===== src/rtl/div_seq_pkg.sv =====
// Shared definitions for the sequential restoring divider.
package div_seq_pkg;

    // Divider control states
    typedef enum logic [1:0] {
        IDLE = 2'd0,
        RUN  = 2'd1,
        DONE = 2'd2
    } state_t;

    // Default operand/result width
    localparam int DEF_WIDTH = 4;

    // Iteration counter width for the default width
    localparam int DEF_CNT_W = $clog2(DEF_WIDTH + 1);

    // Counter width needed to hold the value w (number of iterations)
    function automatic int cnt_width(input int w);
        return $clog2(w + 1);
    endfunction

endpackage


===== src/rtl/div_seq_addsub_w.sv =====
// Parameterized ripple-carry adder/subtractor: sum = a + (b ^ sel) + sel.
module addsub_w #(
    parameter int WIDTH = 5
) (
    input  logic [WIDTH-1:0] a,
    input  logic [WIDTH-1:0] b,
    input  logic             sel,
    output logic [WIDTH-1:0] sum
);

    logic [WIDTH-1:0] b_x;
    logic [WIDTH-1:0] carry;

    // In subtract mode b is inverted and the carry-in supplies the +1
    assign b_x      = b ^ {WIDTH{sel}};
    assign carry[0] = sel;

    genvar gi;
    generate
        for (gi = 0; gi < WIDTH; gi++) begin : g_bit
            assign sum[gi] = a[gi] ^ b_x[gi] ^ carry[gi];
            // The carry out of the top bit is not needed by any user
            if (gi < WIDTH - 1) begin : g_carry
                assign carry[gi+1] = (a[gi] & b_x[gi]) | (carry[gi] & (a[gi] ^ b_x[gi]));
            end
        end
    endgenerate

endmodule


===== src/rtl/div_seq.sv =====
// Sequential unsigned restoring divider, one quotient bit per clock.
module div_seq
    import div_seq_pkg::*;
#(
    parameter int WIDTH = DEF_WIDTH
) (
    input  logic             clk,
    input  logic             rst_n,
    input  logic             start,
    input  logic [WIDTH-1:0] a,
    input  logic [WIDTH-1:0] b,
    output logic             busy,
    output logic             done,
    output logic [WIDTH-1:0] q,
    output logic [WIDTH-1:0] r,
    output logic             div_by_zero
);

    localparam int CW = cnt_width(WIDTH);

    state_t state, state_next;

    // The partial remainder is always below the divisor after a step, so its
    // top (WIDTH+1)th bit is always zero and only WIDTH bits are stored.
    logic [WIDTH-1:0] p_reg;
    logic [WIDTH-1:0] quo_reg;
    logic [WIDTH-1:0] d_reg;
    logic [CW-1:0]    cnt_reg;

    logic [WIDTH:0]   p_sh;
    logic [WIDTH:0]   trial;
    logic [WIDTH-1:0] quo_sh;
    logic [WIDTH-1:0] p_iter;
    logic [WIDTH-1:0] quo_iter;
    logic             accept;
    logic             last_iter;

    assign accept    = (state == IDLE) && start;
    assign last_iter = (state == RUN) && (cnt_reg == CW'(1));

    // Shift {P,Q} left by one
    assign p_sh   = {p_reg, quo_reg[WIDTH-1]};
    assign quo_sh = {quo_reg[WIDTH-2:0], 1'b0};

    // Trial subtraction P_shifted - {0,D}
    addsub_w #(
        .WIDTH(WIDTH + 1)
    ) u_trial (
        .a   (p_sh),
        .b   ({1'b0, d_reg}),
        .sel (1'b1),
        .sum (trial)
    );

    // Restore decision: keep the difference only when it did not borrow
    always_comb begin
        p_iter   = p_sh[WIDTH-1:0];
        quo_iter = quo_sh;
        if (!trial[WIDTH]) begin
            p_iter   = trial[WIDTH-1:0];
            quo_iter = quo_sh | WIDTH'(1);
        end
    end

    // State register
    always_ff @(posedge clk or negedge rst_n) begin
        if (!rst_n) begin
            state <= IDLE;
        end else begin
            state <= state_next;
        end
    end

    // Next-state logic
    always_comb begin
        state_next = state;
        case (state)
            IDLE: begin
                if (start) begin
                    state_next = (b == '0) ? DONE : RUN;
                end
            end
            RUN: begin
                if (cnt_reg == CW'(1)) begin
                    state_next = DONE;
                end
            end
            DONE:    state_next = IDLE;
            default: state_next = IDLE;
        endcase
    end

    // Status outputs decoded from the state
    always_comb begin
        busy = 1'b0;
        done = 1'b0;
        case (state)
            RUN:     busy = 1'b1;
            DONE:    done = 1'b1;
            default: ;
        endcase
    end

    // Operand capture, iteration datapath and result registers
    always_ff @(posedge clk or negedge rst_n) begin
        if (!rst_n) begin
            p_reg       <= '0;
            quo_reg     <= '0;
            d_reg       <= '0;
            cnt_reg     <= '0;
            q           <= '0;
            r           <= '0;
            div_by_zero <= 1'b0;
        end else if (accept) begin
            p_reg       <= '0;
            quo_reg     <= a;
            d_reg       <= b;
            cnt_reg     <= CW'(WIDTH);
            div_by_zero <= (b == '0);
            // A zero divisor finishes immediately with the fixed result
            if (b == '0) begin
                q <= '1;
                r <= a;
            end
        end else if (state == RUN) begin
            p_reg   <= p_iter;
            quo_reg <= quo_iter;
            cnt_reg <= cnt_reg - CW'(1);
            if (last_iter) begin
                q <= quo_iter;
                r <= p_iter;
            end
        end
    end

endmodule


===== config.mk =====
export PLATFORM = ihp-sg13g2
export DESIGN_NAME = div_seq
export DESIGN_NICKNAME = d
export VERILOG_FILES = /design/src/rtl/div_seq_pkg.sv /design/src/rtl/div_seq_addsub_w.sv /design/src/rtl/div_seq.sv
export SDC_FILE = /design/constraint.sdc
export NUM_CORES = 1
export LEC_CHECK = 0
export ABC_CLOCK_PERIOD_IN_PS = 3730
export BUFFER_PORTS_ARGS = -buffer_cell sg13g2_buf_4
export CAP_MARGIN = 20
export CORE_ASPECT_RATIO = 1.2
export CORE_MARGIN = 20
export CORE_UTILIZATION = 33
export DETAILED_ROUTE_END_ITERATION = 12
export PLACE_DENSITY_LB_ADDON = 0.2
export SLEW_MARGIN = 20
export SYNTH_ARGS = -nofsm -noshare
export SYNTH_HDL_FRONTEND = slang
export SYNTH_SLANG_ARGS = --single-unit

===== constraint.sdc =====
create_clock -name clk -period 3.73 [get_ports clk]
set_clock_uncertainty 0.1 [all_clocks]
set_input_delay 0 -clock clk [delete_from_list [all_inputs] [get_ports clk]]
set_output_delay 0 -clock clk [all_outputs]
set_load 0.01 [all_outputs]

==> flow_summary.ini, run 1 <==
[outcome]
status = finished, final reports clean

[detailed_routing]
metal3_length_um = 2416
metal2_length_um = 3285
drc_errors = 0
vias = 1397
vias_per_cell = 6.749
drt-initial-drc-count = 133
dr.max_layer_used = Metal4
wl_metal4_um = 184
post_drt_wl_per_cell_um = 28.44
firstDrtPassIters = 5
ant_nets = 0
routed_wl_um = 5887

[pwr]
irDropWorstVdd_mv = 2.712
p_leak_nw = 302.6
power_density_mw_per_mm2 = 389.5

[sta]
max_slew.worst_pin.slew_ns = 0.4262
slew_headroom = 0.8300
rsz0062_at_grt = false
drv_fanout = 0
max_freq_ghz = 0.6265
slew_viol_final = 0
setup_viol = 0
period_share = 0.4279
final-hold-violation-count = 0
fin_crit_ns = 1.596
whs_ns = 0.1920
tns_ns = 0

[clocking]
cts_setup_buffers = 0
h-tree-depth = 2
root_buffer = buf_4
cts_buffers = 5
ctsHoldBuffers = 10
clkTransAtPathRegs_ns = 0.05
clk_latency_ns = 0.20
cts_tree = done
clockBufferDepth = 2
cts_resized = 0
cts.sinks = 26

[placed_design]
numPortBuffers = 21
place_congestion = 0.4891
hpwl_um = 4733

[synth]
ys.flop_type = dfrbpq_1
syn_avg_cell_area_um2 = 16.29
synth_top_area_frac = 0.4741
synth-seq-cells = 26
yosys-top-cells-area = dfrbpq_1 (47%), o21ai_1 (4.7%), nor2_1 (4.3%), mux2_1 (4.1%), a22oi_1 (4.0%)
synth_area_mm2 = 0.002687
synthDistinctLibCells = 31
synth_top_cell_by_area = dfrbpq_1
syn_nets = 176
syn-instance-count = 165
ys_warn_count = 1
synth_seq_area_share = 0.4741

[layout]
post-route-util = 0.4166
area_growth_syn_to_layout_pct = 20.26
drive_gt1_frac = 0.1787
fin_nets = 218
n_antenna_cell = 0

[critical_path]
slowest_stage = nor4_1
crit_required_ns = 3.70
crit_type = primary input to flop
cp_slowest_stage_delay_ns = 0.38
crit_path_end_kind = flop
arrival_ns = 1.56
cp_max_fo = 7
crit_chain = dlygate4sd3_1 > buf_4 > nor4_1 > and2_2 > nor2_2 > buf_1 > a221oi_1 > nand4_1
cp-start-kind = primary input

[grt]
grtUsageTotal = 0.04935
grt_pass1_wl_um = 9230
gr-total-overflow = 0
antenna_found_initial = 0
grt_pass1_vias = 1373
grt_start_max_net_pins = 9

[floorplanning]
fp.coreArea_mm2 = 0.007757
num_rows = 25
dieHeight_um = 138.9
tap_cells = 0
initial_utilization = 0.3464
ios = 22
die_width_um = 122.4
die_area_mm2 = 0.01699

[job]
cap_violations = 0

[hold_path]
hold_path.class = flop to flop
power by group:
group | switching [mW] | internal [mW] | total (mW)
Sequential | 0.0725 | 0.554 | 0.626
Combinational | 0.286 | 0.233 | 0.519
Clock | 0.0619 | 0.0512 | 0.113
path summary, 6_finish.rpt:
check                      startpoint    endpoint  slack [ns]  cells past startpoint
max                              b[2]        r[0]        2.13                      8
min                              q[3]        q[3]        0.19                      2
max reg2reg                  state[1]        r[0]        2.18                      8
min reg2reg                      q[3]        q[3]        0.19                      2
max in group asynchronous       rst_n    p_reg[0]        2.84                      4
min in group asynchronous       rst_n  quo_reg[0]        0.27                      2
synthesized netlist by cell type (3+ instances only):
library cell   n
a21o_1         8
a221oi_1       4
a22oi_1       10
dfrbpq_1      26
inv_1         12
mux2_1         6
nand2_1        8
nand3_1       10
nand4_1        8
nor2_1        16
nor2b_1        4
nor3_1         7
nor4_1         4
o21ai_1       14
xnor2_1        3
critical path: cells and delay by family:
kind | cells | cell delay, ns
AO/OA/AOI/OAI | 1 | 0.16
AND/OR/NAND/NOR | 4 | 0.82
buffers and inverters | 3 | 0.57
placed cells by master (no fill, tap or decap):
master and count:
nand2b_1 2, and2_2 1, buf_1 10, nor4_1 4, buf_4 26, dfrbpq_1 26
xor2_1 1, o21ai_1 14, nor2b_1 4, nor3_1 7, and3_1 1, nand4_1 8
or4_1 2, nand2_2 2, or4_2 1, nand3_1 10, nor2_1 16, nor2_2 2
inv_1 14, a21o_1 8, nand2_1 8, mux2_1 6, a221oi_1 4, mux2_2 1
dlygate4sd3_1 10, and2_1 2, xnor2_1 3, nand2b_2 1, nor2b_2 1, a22oi_1 10
inv_2 2
layer usage:
metal | global-route usage | up-vias
Metal5 | 0 | -
Metal4 | 0 | 0
Metal3 | 0.07110 | 38
Metal2 | 0.1319 | 662
Metal1 | - | 697
per-stage QoR:
step / instance area (um2) / total power, mW / std cells / setup slack (ns)
after CTS: 3231 / 1.260 / 207 / 2.130
after global routing: 3231 / 1.334 / 207 / 2.032
after floorplan: 2687 / 0.9713 / 165 / 2.485
final: 3231 / 1.259 / 207 / 2.134
after global placement: 2985 / 1.137 / 190 / 2.274
after detailed placement: 2985 / 1.140 / 190 / 2.229
cells by family after synthesis:
family | Yosys count | synth area share
AOI/OAI and AO/OA | 36 | 0.1471
xor gates and xnor gates | 4 | 0.02161
buffers and inverters | 20 | 0.05943
DFF | 26 | 0.4741
muxes | 7 | 0.04795
and+or+nand+nor | 72 | 0.2499
final cells by class:
cell class	count	area (um2)
clock buffers	5	72.58
multi-input cells	119	1254
inverters	14	79.83
flip-flops and latches	26	1274
clock inverters	2	10.89
fillers	474	4525
repair buffers	41	540.7
(Power assumes the default switching activity.)
==> inputs of run 2 (changes only) <==
- ABC_AREA: not set -> 1
- ABC_CLOCK_PERIOD_IN_PS: 3730 -> 1550
- clock period: 3.73 -> 1.55 ns (I/O delays scaled with it)
==> run 2 against run 1 <==
Compared with the run above: largest cell class unchanged; largest power group unchanged; worst hold slack got worse by 0.13 ns; clock power grew 140%; cell count decreased by 4.3%; sequential share of layout area up 3.9 points; non-clock buffer count down 2; final area decreased by 9.1%; count of clock-buffer cells in the layout did not move; register-to-register slack got worse by 2.0 ns.
==> flow_summary.ini, run 2 <==
[outcome]
status = finished, final reports clean

[clocking]
h-tree-depth = 2
root_buffer = buf_4
clk_latency_ns = 0.20
cts_tree = done
clkTransAtPathRegs_ns = 0.05
cts.sinks = 26
cts_resized = 0
clockBufferDepth = 2
cts_buffers = 5

[sta]
period_share = 0.8957
drv_fanout = 0
rsz0062_at_grt = false
max_freq_ghz = 0.7203
setup_ws_ns = 0.1617
tns_ns = 0
fin_crit_ns = 1.388
max_slew.worst_pin.slew_ns = 0.3001
slew_viol_final = 0
final-hold-violation-count = 0
slew_headroom = 0.8803
whs_ns = 0.06652
setup_viol = 0

[pwr]
p_leak_nw = 250.5
irDropWorstVdd_mv = 5.642
combinationalPowerShare = 0.402
p_total_mw = 2.919
swShare = 0.3256
clkPwrFrac = 0.093
p_switching_mw = 0.9505
power_density_mw_per_mm2 = 993.8
p_int_mw = 1.969
power_frac_seq = 0.505

[synth]
synth-seq-cells = 26
synth_top_area_frac = 0.5351
yosys-top-cells-area = dfrbpq_1 (54%), nand2_1 (11%), o21ai_1 (5.0%), inv_1 (4.3%), nor2_1 (4.3%)
synth_area_mm2 = 0.002380
ys.flop_type = dfrbpq_1
synth_common_cells = nand2_1 (35), dfrbpq_1 (26), inv_1 (19)
ys_warn_count = 1
synth_top_cell_by_area = dfrbpq_1
synth_seq_area_share = 0.5351
synthDistinctLibCells = 24
syn_nets = 166
syn_avg_cell_area_um2 = 15.36
synth_most_common_cell = nand2_1
syn-instance-count = 155

[job]
cap_violations = 0

[critical_path]
crit_type = flop to flop
crit_required_ns = 1.52
arrival_ns = 1.36
cp_max_fo = 5
crit_path_end_kind = flop
cp-start-kind = flop

[detailed_routing]
vias = 1123
routed_wl_um = 4371
drt-initial-drc-count = 37
drc_errors = 0
ant_nets = 0
post_drt_wl_per_cell_um = 22.08
vias_per_cell = 5.672
firstDrtPassIters = 4

[layout]
drive_gt1_frac = 0.2020
n_antenna_cell = 0
final_common_cell = nand2_1
finalNonFillerCells = 198
area_growth_syn_to_layout_pct = 23.40
layout_common_cells = nand2_1 (35), buf_4 (26), dfrbpq_1 (26)
fin_nets = 209

[grt]
grtUsageTotal = 0.04195
grt_pass1_vias = 1166
antenna_found_initial = 0
grt_pass1_wl_um = 7214
grt_start_max_net_pins = 9
gr-total-overflow = 0

[floorplanning]
initial_utilization = 0.3543
num_rows = 23
fp.coreArea_mm2 = 0.006719
tap_cells = 0
die_width_um = 117.5
die_area_mm2 = 0.01564
dieHeight_um = 133.0
ios = 22

[hold_path]
hold_path.class = primary input to flop

[placed_design]
place_congestion = 0.4715
placedCellCount = 181
place_ws_ns = 0.1448
numPortBuffers = 21
hpwl_um = 3432
[run 2: changes by cell type in the layout (fill, tap and decap cells not counted), moves of 5 or more]
cell / before / now
nor3_1: 7 / 0
nand4_1: 8 / 1
a22oi_1: 10 / 4
inv_1: 14 / 21
mux2_1: 6 / 1
a21o_1: 8 / 1
nand2_1: 8 / 35
[run 2: path summary, 6_finish.rpt]
kind,startpoint,endpoint,slack [ns],cells after the start
max,d_reg[0],p_reg[1],0.16,13
min,start,div_by_zero,0.07,3
max reg2reg,d_reg[0],p_reg[1],0.16,13
min reg2reg,cnt_reg[1],cnt_reg[1],0.20,2
max in group asynchronous,rst_n,div_by_zero,0.60,4
min in group asynchronous,rst_n,d_reg[3],0.29,2
[run 2: metal layers]
layer / part of all wire / wire length (um) / global-route usage
Metal2: 0.59 / 2591 / 0.1142
Metal3: 0.40 / 1747 / 0.06075
Metal4: 0.0073 / 32 / 0
Metal5: 0 / 0 / 0
[run 2: layout make-up]
type | count | area, um2
clock buffer | 5 | 72.58
clock inverter | 2 | 10.89
fill | 430 | 3781
inverter | 23 | 136.1
multi-input combinational | 103 | 925.3
sequential | 26 | 1274
timing repair buffer | 39 | 518.9
[run 2: what timing repair did]
action	CTS	global route
hold buffers	9	0
endpoints found under the hold margin	20	0
setup buffers	0	1
endpoints found under the setup margin	0	2
[run 2: kinds of logic after synthesis]
group                     count (synthesis)  share of synthesized area
and+or+nand+nor                          74                     0.2561
DFF                                      26                     0.5351
buffers and inverters                    26                    0.07622
AOI/OAI and AO/OA                        22                    0.08836
xor gates and xnor gates                  6                    0.03659
muxes                                     1                   0.007622
[run 2: power by group through the flow]
| stage | sequential [mW] | clock, mW | combinational, mW |
|---|---|---|---|
| after global routing | 1.50 | 0.308 | 1.31 |
| after detailed placement | 1.49 | 0 | 1.14 |
| after global placement | 1.49 | 0 | 1.11 |
| final | 1.47 | 0.272 | 1.17 |
| after CTS | 1.48 | 0.283 | 1.17 |
| after floorplan | 1.47 | 0 | 0.774 |
[run 2: stage by stage]
| step | util | instance area [um2] |
|---|---|---|
| after floorplan | - | 2380 |
| after global placement | 0.4018 | 2700 |
| after detailed placement | 0.4018 | 2700 |
| after CTS | 0.4361 | 2930 |
| after global routing | 0.4372 | 2938 |
| final | 0.4372 | 2938 |
[run 2: worst max-delay path, cell delays in order (launching register included)]
cell	delay (ns)
dfrbpq_1	0.23
inv_4	0.04
nor2_2	0.07
o21ai_1	0.10
nand2_1	0.06
nand2_2	0.06
nand2_2	0.04
nand2_2	0.06
xnor2_1	0.17
nor2_2	0.10
nand2_1	0.08
nand2_2	0.05
nand2_1	0.06
o21ai_1	0.05
==> inputs of run 3 (changes only) <==
- ABC_CLOCK_PERIOD_IN_PS: 1550 -> 1400
- SLEW_MARGIN: 20 -> not set
- clock period: 1.55 -> 1.4 ns (I/O delays scaled with it)
==> run 3 against run 2 <==
Compared with the run above: final area up 3.6%; global-route usage is 0.052 points lower; worst hold slack better by 0.032 ns; critical path type unchanged; largest cell class unchanged; largest power group unchanged.
==> flow_summary.ini, run 3 (synthesis results as in run 2) <==
[grt]
grt_pass1_vias = 1165
gr-total-overflow = 0
grtUsageTotal = 0.04143
grt_pass1_wl_um = 7063
antenna_found_initial = 0
grt_start_max_net_pins = 9

[detailed_routing]
ant_nets = 0
vias = 1128
drc_errors = 0
drt-initial-drc-count = 30
routed_wl_um = 4472
vias_per_cell = 5.423
post_drt_wl_per_cell_um = 21.50
firstDrtPassIters = 4

[sta]
tns_ns = 0
final-hold-violation-count = 0
max_slew.worst_pin.slew_ns = 0.2403
drv_fanout = 0
rsz0062_at_grt = true
setup_viol = 0
max_freq_ghz = 0.7356
slew_viol_final = 0
slew_headroom = 0.9042
fin_crit_ns = 1.359
period_share = 0.9711

[floorplanning]
fp.coreArea_mm2 = 0.006719
initial_utilization = 0.3543
tap_cells = 0
num_rows = 23
die_width_um = 117.5
dieHeight_um = 133.0
ios = 22
die_area_mm2 = 0.01564

[critical_path]
arrival_ns = 1.33
critPathCapture = p_reg[3]
reg2reg_from = d_reg[0]
rrSetupSlack_ns = 0.04
crit_required_ns = 1.37
r2r_cells = 13
crit_type = flop to flop
r2r_end = p_reg[3]
crit_path_end_kind = flop
cp-start-kind = flop
crit_start = d_reg[0]
cp_max_fo = 5

[layout]
drive_gt1_frac = 0.2404
num-fill-cells = 428
final_common_cell = nand2_1
fin_nets = 219
n_antenna_cell = 0
layout_common_cells = nand2_1 (31), buf_4 (26), dfrbpq_1 (24)
area_growth_syn_to_layout_pct = 27.82
finalInstanceArea_mm2 = 0.003043

[placed_design]
place_congestion = 0.4740
hpwl_um = 3485
numPortBuffers = 21
postPlaceCellArea_mm2 = 0.002722

[clocking]
h-tree-depth = 2
root_buffer = buf_4
cts.sinks = 26
clk_latency_ns = 0.20
clkTransAtPathRegs_ns = 0.05
clockBufferDepth = 2
cts_buffers = 5
cts_tree = done

[pwr]
power_density_mw_per_mm2 = 1116
irDropWorstVdd_mv = 13.60
p_leak_nw = 243.7

[outcome]
status = finished, final reports clean

[hold_path]
hold_path.class = primary input to flop

[job]
cap_violations = 0
run 3: cell count changes in the layout (fill, tap and decap cells not counted), sizes merged:
cell / change
buf: +10
run 3: worst max-delay path, stage by stage, from the launching register on:
cell and delay [ns]:
dfrbpq_2 0.21, inv_4 0.03, nor2_2 0.07, o21ai_1 0.07
nand2_1 0.05, nand2_2 0.05, nand2_2 0.04, nand2_2 0.06
xnor2_1 0.17, nor2_2 0.15, nand2_2 0.08, nand2_2 0.05
nand2_2 0.05, o21ai_1 0.04
run 3: per-layer routing:
| layer | wire length [um] | GRT usage | up-vias |
|---|---|---|---|
| Metal1 | - | - | 616 |
| Metal2 | 2455 | 0.1071 | 490 |
| Metal3 | 1858 | 0.06416 | 22 |
| Metal4 | 159 | 0 | 0 |
| Metal5 | 0 | 0 | - |
run 3: worst min-delay path by stage:
stage          depth (start not counted)          end   from
6_report                               4  div_by_zero  start
3_3_place_gp                           3     d_reg[1]   b[1]
5_1_grt                                4  div_by_zero  start
4_1_cts                                4  div_by_zero  start
3_5_place_dp                           3     d_reg[3]   b[3]
2_1_floorplan                          0   cnt_reg[0]  rst_n
run 3: timing repair:
action | 4_1_cts | 5_1_grt
pin swaps | 1 | 9
setup buffers | 1 | 7
gates resized for setup | 0 | 10
hold buffers | 9 | 0
setup endpoints to repair | 4 | 9
hold endpoints to repair | 17 | 0
run 3: stage by stage:
| step | utilization | hold slack, ns | instances | power [mW] | setup slack (ns) |
|---|---|---|---|---|---|
| floorplan | - | -0.002992 | 155 | 2.490 | 0.1478 |
| global route | 0.4529 | 0.1418 | 208 | 3.627 | -0.05379 |
| finish | 0.4529 | 0.09845 | 208 | 3.395 | 0.04050 |
| global placement | 0.4051 | 0.06870 | 184 | 2.917 | 0.02833 |
| detailed placement | 0.4051 | 0.07240 | 184 | 2.937 | 0.007995 |
| CTS | 0.4405 | 0.09846 | 201 | 3.275 | 0.01587 |
run 3: layout make-up:
cell class	instances	area [um2]	share of cell area
flip-flops and latches	26	1277	0.4198
multi-input cells	103	954.4	0.3137
repair buffers	49	591.5	0.1944
inverters	23	136.1	0.04472
clock buffers	5	72.58	0.02385
clock inverters	2	10.89	0.003578
run 3: power by group:
| group | switching, mW | internal (mW) | total (mW) |
|---|---|---|---|
| Combinational | 0.820 | 0.644 | 1.46 |
| Clock | 0.164 | 0.137 | 0.300 |
| Sequential | 0.138 | 1.49 | 1.63 |
| Total | 1.12 | 2.27 | 3.40 |
